$ cat src/rtl/fibonacci_pkg.sv
// Shared definitions for the Fibonacci generator/checker pair: FSM states and sequence seeds.
package fibonacci_pkg;

  typedef enum logic [1:0] {
    StIdle,
    StCheck,
    StReport
  } state_e;

  localparam int unsigned FIB_SEED0 = 0;
  localparam int unsigned FIB_SEED1 = 1;

endpackage

$ cat src/rtl/fibonacci_term_gen.sv
// Expected-term source: an (a, b) register pair stepping through the Fibonacci sequence
// modulo 2^WIDTH; a is the current expected term.
module fibonacci_term_gen
  import fibonacci_pkg::*;
#(
  parameter int unsigned WIDTH = 8
) (
  input  logic             clock,
  input  logic             reset,
  input  logic             clear,
  input  logic             advance,
  output logic [WIDTH-1:0] term
);

  logic [WIDTH-1:0] a_q, b_q;

  always_ff @(posedge clock or posedge reset) begin
    if (reset) begin
      a_q <= WIDTH'(FIB_SEED0);
      b_q <= WIDTH'(FIB_SEED1);
    end else if (clear) begin
      a_q <= WIDTH'(FIB_SEED0);
      b_q <= WIDTH'(FIB_SEED1);
    end else if (advance) begin
      a_q <= b_q;
      b_q <= a_q + b_q;
    end
  end

  assign term = a_q;

endmodule

$ cat config.mk
export PLATFORM = ihp-sg13g2
export DESIGN_NAME = fibonacci_term_gen
export DESIGN_NICKNAME = d
export VERILOG_FILES = /design/src/rtl/fibonacci_pkg.sv /design/src/rtl/fibonacci_term_gen.sv
export SDC_FILE = /design/constraint.sdc
export NUM_CORES = 1
export LEC_CHECK = 0
export ABC_AREA = 1
export BUFFER_PORTS_ARGS = -buffer_cell sg13g2_buf_2
export CAP_MARGIN = 20
export CELL_PAD_IN_SITES_DETAIL_PLACEMENT = 0
export CELL_PAD_IN_SITES_GLOBAL_PLACEMENT = 1
export CORE_UTILIZATION = 39
export CTS_BUF_LIST = sg13g2_buf_4 sg13g2_buf_8 sg13g2_buf_16
export CTS_CLUSTER_SIZE = 8
export DETAILED_ROUTE_END_ITERATION = 6
export PLACE_DENSITY = 0.8
export SLEW_MARGIN = 15
export SYNTH_ARGS = -nofsm -noshare
export SYNTH_HDL_FRONTEND = slang
export SYNTH_SLANG_ARGS = --single-unit
$ cat constraint.sdc
create_clock -name clock -period 1.1 [get_ports clock]
set_clock_uncertainty 0.1 [all_clocks]
set_input_delay 0.11 -clock clock [delete_from_list [all_inputs] [get_ports clock]]
set_output_delay 0.11 -clock clock [all_outputs]
set_load 0.01 [all_outputs]
==> reports/results.ini, run 1 <==
[synthesis]
synthXorXnorAreaFrac_pct = 5.67
ys_seq_elements = 16
ys_warn_count = 1
yosys.area_share.simple_pct = 22.8
syn_inst = 103
syn_area_um2 = 1540
synth_seq_area_share_pct = 51.0
synth_cell_types = 14
postSynthAreaPerCell_um2 = 14.9
synth_compound_area_share_pct = 14.8
synth_comb_area_leader = simple AND/OR/NAND/NOR gates
syn_nets = 107
muxShareOfSynthArea_pct = 0

[sta]
drv_fanout = 0
hold_violations = 0
setup_viol = 3
worst_slack_ns = -0.125
finalCritPeriodShare_pct = 111
slew-limit-headroom_pct = 91.2
drv_slew = 0
max_freq_mhz = 816
worst_hold_slack_ns = 0.0367
worstMarginPinSlew_ns = 0.221
final.min_clock_period_ns = 1.22
grt_setup_unrepaired = yes

[cts]
clkSinkCount = 16
insertion_delay_ns = 0.18
cts_buffers = 5
cts-root-buf = buf_4
clockBufferDepth = 2
htree_levels = 2
clk_pin_slew_ns = 0.04
cts_tree = built

[critical_path]
cp-end-kind = register
required_ns = 1.05
crit_path_max_fanout = 3
cp_slowest_cell = dfrbpq_1
worstSetupPathType = reg -> reg
crit_arrival_ns = 1.18
r2r_cells = 13
path_cells = nor2_2, o21ai_1, nand2_2, nand2_2, nand2_2, nand2_2, nand2_2, nand2_2, nand2_2, buf_1, nand2_2, xor2_1, o21ai_1
critPathMaxStageDelay_ns = 0.19
cp_common_cell = nand2_2
critPathLaunchType = register

[detailed_routing]
firstDrtPassIters = 3
wl_per_cell_um = 17.2
drt-initial-drc-count = 17
antenna_left = 0
route.detailed.drc = 0
vias = 758
drt_wl_total_mm = 2.57
avgViaCountPerCell = 5.09

[placement]
place.gp.congestion = 0.475
port_buffers = 11
dp_hpwl_mm = 1.98

[global_routing]
track_usage_pct = 4.35
grt.overflow.total = 0
grt_antenna_before_repair = 0
grt_pass1_vias = 742
grt_start_max_net_pins = 9
grt_pass1_wl_mm = 4.32

[floorplan]
start_util_pct = 40.7
dieArea_um2 = 9560
num_rows = 16
core_um2 = 3770
die_h_um = 97.8
nWellTaps = 0
io_pins = 12
dieWidth_um = 97.8

[finish]
fin_util_pct = 51.5
syn_to_final_growth_pct = 26.4
fin_nets = 152
layout_commonest_cell = buf_1
diodes = 0
drive_gt1_share_pct = 24.8
final_cell_mix = buf_1, nand2_1, o21ai_1

[pwr]
peakVddDrop_mv = 4.13
p_leak_uw = 0.121
p_per_area_nw_per_um2 = 717

[worst_hold_path]
whs_path_depth = 4
hold_class = in -> reg

[status]
outcome = finished, violations left
violations = negative setup slack

[flow_run]
max-cap-violations = 0

[synthesized netlist by cell type]
cell | n | area [µm²]
a21oi_1 | 5 | 45.4
buf_1 | 1 | 7.26
dfrbpq_1 | 16 | 784
inv_1 | 13 | 70.8
inv_4 | 1 | 10.9
nand2_1 | 23 | 167
nand2_2 | 8 | 87.1
nand3_1 | 3 | 27.2
nand3b_1 | 1 | 12.7
nor2_1 | 2 | 14.5
nor2_2 | 3 | 32.7
nor2b_1 | 1 | 9.07
o21ai_1 | 20 | 181
xor2_1 | 6 | 87.1
[worst paths after layout]
path,start,endpoint,slack [ns]
setup / recovery,b_q[1]$_DFFE_PP0P_,b_q[6]$_DFFE_PP0P_,-0.12
hold / removal,clear,b_q[0]$_DFFE_PP1P_,0.04
setup reg to reg,b_q[1]$_DFFE_PP0P_,b_q[6]$_DFFE_PP0P_,-0.12
hold reg to reg,b_q[7]$_DFFE_PP0P_,term[7]$_DFFE_PP0P_,0.21
max in group asynchronous,reset,term[7]$_DFFE_PP0P_,0.60
min in group asynchronous,reset,term[3]$_DFFE_PP0P_,0.27
[metrics by stage]
stage	area [µm²]	cells	setup slack (ns)	setup TNS [ns]	power [µW]
after floorplan	1540	103	-0.101	-0.186	992
after global placement	1800	136	-0.0710	-0.111	1070
after detailed placement	1800	136	-0.116	-0.255	1080
after CTS	1950	150	-0.113	-0.299	1410
after global routing	1940	149	-0.220	-0.687	1460
final	1940	149	-0.125	-0.349	1390
[worst max-delay path, delay by kind of cell (launching register included)]
kind / cells / cell delay [ns]
AOI/OAI and AO/OA: 2 / 0.19
and+or+nand+nor: 9 / 0.44
DFF: 1 / 0.19
buffers and inverters: 1 / 0.08
xor gates and xnor gates: 1 / 0.10
[cell families after synthesis]
family / after synthesis
xor+xnor: 6
flops: 16
buf+inv: 15
compound gates: 25
simple gates: 41
[what timing repair did]
item	CTS	global route
setup buffers	6	3
endpoints found under the setup margin	3	5
resized for setup	3	3
hold buffers	0	0
pin swaps	1	1
[flip-flops by register name, indices dropped and copies added, names as in the netlist]
signal,cells
b_q,8
term,8
[metal layers]
metal | up-vias | global-route usage (%) | routed length, µm
Metal4 | 0 | 0 | 14
Metal5 | - | 0 | 0
Metal1 | 439 | - | -
Metal3 | 2 | 6.22 | 1030
Metal2 | 317 | 11.9 | 1530
[layout make-up]
class / instances / area, µm²
clock buffer: 5 / 72.6
multi-input combinational: 72 / 673
timing repair buffer: 39 / 310
clock inverter: 3 / 16.3
inverter: 14 / 81.6
sequential: 16 / 789
fill: 238 / 1830
[where the power goes]
group | internal, µW | switching (µW)
sequential | 857 | 22.8
combinational | 88.1 | 113
clock | 175 | 137
total | 1120 | 273
No activity file was read; power rests on OpenSTA's default activity.
==> run 2, diff against run 1 <==
- SETUP_SLACK_MARGIN: not set -> 0.1
==> run 2 against run 1 <==
  * The run still ends with negative setup slack unresolved
  * Non-clock buffer count increased by 3
  * Setup slack got worse by 0.011 ns
  * Clock-buffer cell count unchanged
  * Via count increased by 0.79%
  * Register-to-register slack about the same
  * First-iteration DRC count increased to 3.0 times the previous value
  * Critical path depth unchanged
  * Hold slack about the same
  * Flip-flop and latch count unchanged
  * Power increased by 0.60%
  * Clock power about the same
  * Critical endpoint unchanged
  * Highest routed layer unchanged
==> reports/results.ini, run 2 (synthesis gave the netlist of run 1 again) <==
[floorplan]
num_rows = 16
io_pins = 12
dieArea_um2 = 9560
core_um2 = 3770
start_util_pct = 40.7
dieWidth_um = 97.8
nWellTaps = 0
die_h_um = 97.8

[cts]
cts-root-buf = buf_4
cts_tree = built
clkSinkCount = 16
clk_pin_slew_ns = 0.04
clockBufferDepth = 2
htree_levels = 2
cts_buffers = 5
insertion_delay_ns = 0.18

[critical_path]
crit_buf_inv = 1
crit_path_max_fanout = 3
worstSetupPathType = reg -> reg
rrSetupSlack_ns = -0.14
cp_slowest_cell = dfrbpq_1
crit_family = simple AND/OR/NAND/NOR gates
crit_arrival_ns = 1.19
cp_common_cell = nand2_2
required_ns = 1.05
path_cells = nor2_2, o21ai_1, nand2_2, nand2_2, nand2_2, nand2_2, nand2_2, nand2_2, nand2_2, buf_1, nand2_2, xor2_1, o21ai_1
critPathLaunchType = register
critPathMaxStageDelay_ns = 0.19
cp-end-kind = register

[detailed_routing]
wl_metal2_mm = 1.54
wl_metal4_um = 49
route.detailed.drc = 0
drt_wl_total_mm = 2.60
avgViaCountPerCell = 5.03
top_layer = Metal4
routed-wl-metal3_mm = 1.01
drt-initial-drc-count = 51
vias = 764
wl_per_cell_um = 17.1
firstDrtPassIters = 3
antenna_left = 0

[worst_hold_path]
hold_class = in -> reg

[sta]
drv_slew = 0
final.min_clock_period_ns = 1.24
finalCritPeriodShare_pct = 112
fin_setup_tns_ns = -0.471
setup_viol = 4
drv_fanout = 0
worstMarginPinSlew_ns = 0.219
max_freq_mhz = 809
slew-limit-headroom_pct = 91.2
worst_hold_slack_ns = 0.0368
hold_violations = 0
worst_slack_ns = -0.136
grt_setup_unrepaired = yes

[global_routing]
grt_start_max_net_pins = 9
grt.overflow.total = 0
track_usage_pct = 4.35
grt_pass1_wl_mm = 4.32
grt_antenna_before_repair = 0
grt_pass1_vias = 742

[finish]
drive_gt1_share_pct = 27.0
layout_commonest_cell = buf_1
final_cell_mix = buf_1, nand2_1, o21ai_1
fin_nets = 155
diodes = 0
syn_to_final_growth_pct = 28.6

[placement]
dp_hpwl_mm = 1.98
dp_slack_ns = -0.116
port_buffers = 11
place.gp.congestion = 0.475

[pwr]
p_leak_uw = 0.119
p_per_area_nw_per_um2 = 709
peakVddDrop_mv = 4.27

[flow_run]
max-cap-violations = 0

[status]
violations = negative setup slack
outcome = finished, violations left

[run 2: metrics by stage]
step | util (%) | cells | instance area, µm² | total power, µW
global route | 52.4 | 152 | 1980 | 1470
global placement | 47.8 | 136 | 1800 | 1070
floorplan | - | 103 | 1540 | 992
finish | 52.4 | 152 | 1980 | 1400
CTS | 51.5 | 150 | 1950 | 1410
detailed placement | 47.8 | 136 | 1800 | 1080
[run 2: cell type report]
| type | instances | area, µm² |
|---|---|---|
| Inverter | 14 | 81.6 |
| Fill cell | 236 | 1800 |
| Clock buffer | 5 | 72.6 |
| Sequential cell | 16 | 789 |
| Clock inverter | 3 | 16.3 |
| Multi-Input combinational cell | 72 | 679 |
| Timing Repair Buffer | 42 | 337 |
[run 2: metal layers]
metal,GRT usage [%],vias up
Metal4,0,0
Metal2,11.9,308
Metal3,6.22,12
Metal1,-,444
Metal5,0,-
[run 2: worst min-delay path: cells and delay by family]
family	cells	cell delay, ns
AO/OA/AOI/OAI	2	0.08
buffers and inverters	1	0.07
AND/OR/NAND/NOR	1	0.03
[run 2: final timing paths]
check                      depth (start not counted)             endpoint               start
max                                               13   b_q[6]$_DFFE_PP0P_  b_q[1]$_DFFE_PP0P_
max in group asynchronous                          3  term[7]$_DFFE_PP0P_               reset
min reg2reg                                        2  term[7]$_DFFE_PP0P_  b_q[7]$_DFFE_PP0P_
max reg2reg                                       13   b_q[6]$_DFFE_PP0P_  b_q[1]$_DFFE_PP0P_
min                                                4   b_q[0]$_DFFE_PP1P_               clear
min in group asynchronous                          3  term[3]$_DFFE_PP0P_               reset
[run 2: power breakdown]
part / switching, µW / internal (µW)
logic: 116 / 94.1
registers: 22.5 / 857
clock network: 136 / 175
total: 275 / 1130
[run 2: what timing repair did]
action                                  in CTS  in global routing
endpoints found under the setup margin       4                  6
setup buffers                                6                  2
hold buffers                                 0                  0
gates cloned                                 0                  0
pin swaps                                    1                  1
gates resized for setup                      3                  6
==> run 3, diff against run 2 <==
- BUFFER_PORTS_ARGS: -buffer_cell sg13g2_buf_2 -> not set
- CORE_AREA: not set -> 18 18 81 84
- CORE_UTILIZATION: 39 -> not set
- DIE_AREA: not set -> 0 0 99 102
- DONT_BUFFER_PORTS: not set -> 1
- PLACE_DENSITY: 0.8 -> 0.76
==> run 3 against run 2 <==
  * The flow still finishes with violations (negative setup slack)
  * Via count down 3.0%
  * Non-clock buffer count down 15
  * Cell count down 9.9%
  * Setup slack better by 0.050 ns
  * Fmax up 4.2%
  * Power down 1.9%
  * Critical path type unchanged
  * Largest cell class unchanged
  * Largest power group unchanged
==> reports/results.ini, run 3 (synthesis gave the netlist of run 1 again) <==
[floorplan]
start_util_pct = 38.3
dieWidth_um = 99
die_h_um = 102
nWellTaps = 0
dieArea_um2 = 10100
num_rows = 17
io_pins = 12
core_um2 = 4010

[detailed_routing]
firstDrtPassIters = 4
wl_metal2_mm = 1.37
wl_per_cell_um = 18.5
route.detailed.drc = 0
avgViaCountPerCell = 5.41
antenna_left = 0
vias = 741
wl_metal4_um = 70
routed-wl-metal3_mm = 1.10
drt_wl_total_mm = 2.54
drt-initial-drc-count = 40

[placement]
port_buffers = 0
place.gp.congestion = 0.462
dp_hpwl_mm = 1.94
dpl-instance-area_um2 = 1700

[finish]
finish.instance_area_um2 = 1860
drive_gt1_share_pct = 16.8
num-fill-cells = 247
syn_to_final_growth_pct = 21.3
diodes = 0
fin_nets = 140
layout_commonest_cell = nand2_1
final_cell_mix = nand2_1, o21ai_1, buf_1
fin_util_pct = 46.5

[cts]
clk_pin_slew_ns = 0.04
cts_tree = built
cts_buffers = 5
clkSinkCount = 16
insertion_delay_ns = 0.18
htree_levels = 2
cts-root-buf = buf_4
clockBufferDepth = 2

[global_routing]
metal4_usage_pct = 0
metal2_usage_pct = 10.2
grt_pass1_wl_mm = 4.60
track_usage_pct = 4.26
grt_pass1_vias = 804
grt_antenna_before_repair = 0
busiest_layer = Metal2
grt.overflow.total = 0
grt_start_max_net_pins = 9
metal3_usage_pct = 7.10

[flow_run]
max-cap-violations = 0

[sta]
drv_slew = 0
worst_slack_ns = -0.0858
slew-limit-headroom_pct = 90.3
drv_fanout = 0
max_freq_mhz = 843
final.min_clock_period_ns = 1.19
finalCritPeriodShare_pct = 108
grt_setup_unrepaired = yes
fin_setup_tns_ns = -0.184
worstMarginPinSlew_ns = 0.243
setup_viol = 3
hold_violations = 0

[pwr]
peakVddDrop_mv = 9.21
p_per_area_nw_per_um2 = 738
p_leak_uw = 0.142

[status]
violations = negative setup slack
outcome = finished, violations left

[critical_path]
crit_arrival_ns = 1.15
required_ns = 1.07
crit_path_max_fanout = 3
critPathLaunchType = register
cp-end-kind = register
worstSetupPathType = reg -> reg

[worst_hold_path]
hold_class = in -> reg

==> run 3: cell count changes in the layout (fill, tap and decap cells not counted), sizes merged <==
cell         delta
dlygate4sd3     +3
dlygate4sd2     +1
buf            -19
==> run 3: worst paths after layout <==
check                                           end  slack, ns          startpoint  cells after the start
worst max-delay path             b_q[7]$_DFFE_PP0P_      -0.09  b_q[1]$_DFFE_PP0P_                     14
worst min-delay path            term[2]$_DFFE_PP0P_       0.06             advance                      4
worst max register to register   b_q[7]$_DFFE_PP0P_      -0.09  b_q[1]$_DFFE_PP0P_                     14
worst min register to register  term[6]$_DFFE_PP0P_       0.22  b_q[6]$_DFFE_PP0P_                      2
max in group asynchronous       term[5]$_DFFE_PP0P_       0.24               reset                      3
min in group asynchronous        b_q[3]$_DFFE_PP0P_       0.36               reset                      2
==> run 3: critical path, stage by stage (launching register included) <==
cell and delay [ns]:
dfrbpq_1 0.20, nor2_2 0.05, o21ai_1 0.13, nand2_2 0.07, nand2_2 0.04, nand2_2 0.04
nand2_2 0.04, nand2_2 0.05, nand2_2 0.04, nand2_2 0.05, nand3_1 0.06, nand2_1 0.05
nand2_1 0.04, nand3_1 0.07, nand2_1 0.04
==> run 3: cell type report <==
| class | count | area, µm² | share of cell area [%] |
|---|---|---|---|
| flip-flops and latches | 16 | 787 | 42.3 |
| multi-input cells | 72 | 670 | 35.9 |
| repair buffers | 27 | 236 | 12.7 |
| inverters | 14 | 81.6 | 4.38 |
| clock buffers | 5 | 72.6 | 3.89 |
| clock inverters | 3 | 16.3 | 0.876 |
==> run 3: repair_timing <==
item / CTS / global route
endpoints found under the hold margin: 5 / 0
hold buffers: 4 / 0
pin swaps: 1 / 0
setup buffers: 1 / 0
gates resized for setup: 1 / 2
endpoints found under the setup margin: 4 / 7
==> run 3: metrics by stage <==
| stage | power [µW] | cells | setup slack, ns | hold slack (ns) |
|---|---|---|---|---|
| floorplan | 992 | 103 | -0.101 | 0.131 |
| global placement | 1050 | 124 | -0.0739 | 0.151 |
| detailed placement | 1060 | 124 | -0.0779 | 0.147 |
| CTS | 1390 | 137 | -0.0789 | 0.0701 |
| global route | 1450 | 137 | -0.217 | 0.0779 |
| finish | 1370 | 137 | -0.0858 | 0.0650 |
==> run 3: where the power goes <==
part | total (µW) | switching, µW | internal [µW]
clock | 312 | 137 | 175
sequential | 879 | 23.1 | 856
combinational | 183 | 106 | 77.8
total | 1370 | 266 | 1110
==> run 3: per-layer routing <==
| metal | part of all wire [%] | vias up |
|---|---|---|
| Metal1 | - | 407 |
| Metal2 | 54 | 317 |
| Metal3 | 43 | 17 |
| Metal4 | 2.8 | 0 |
| Metal5 | 0 | - |
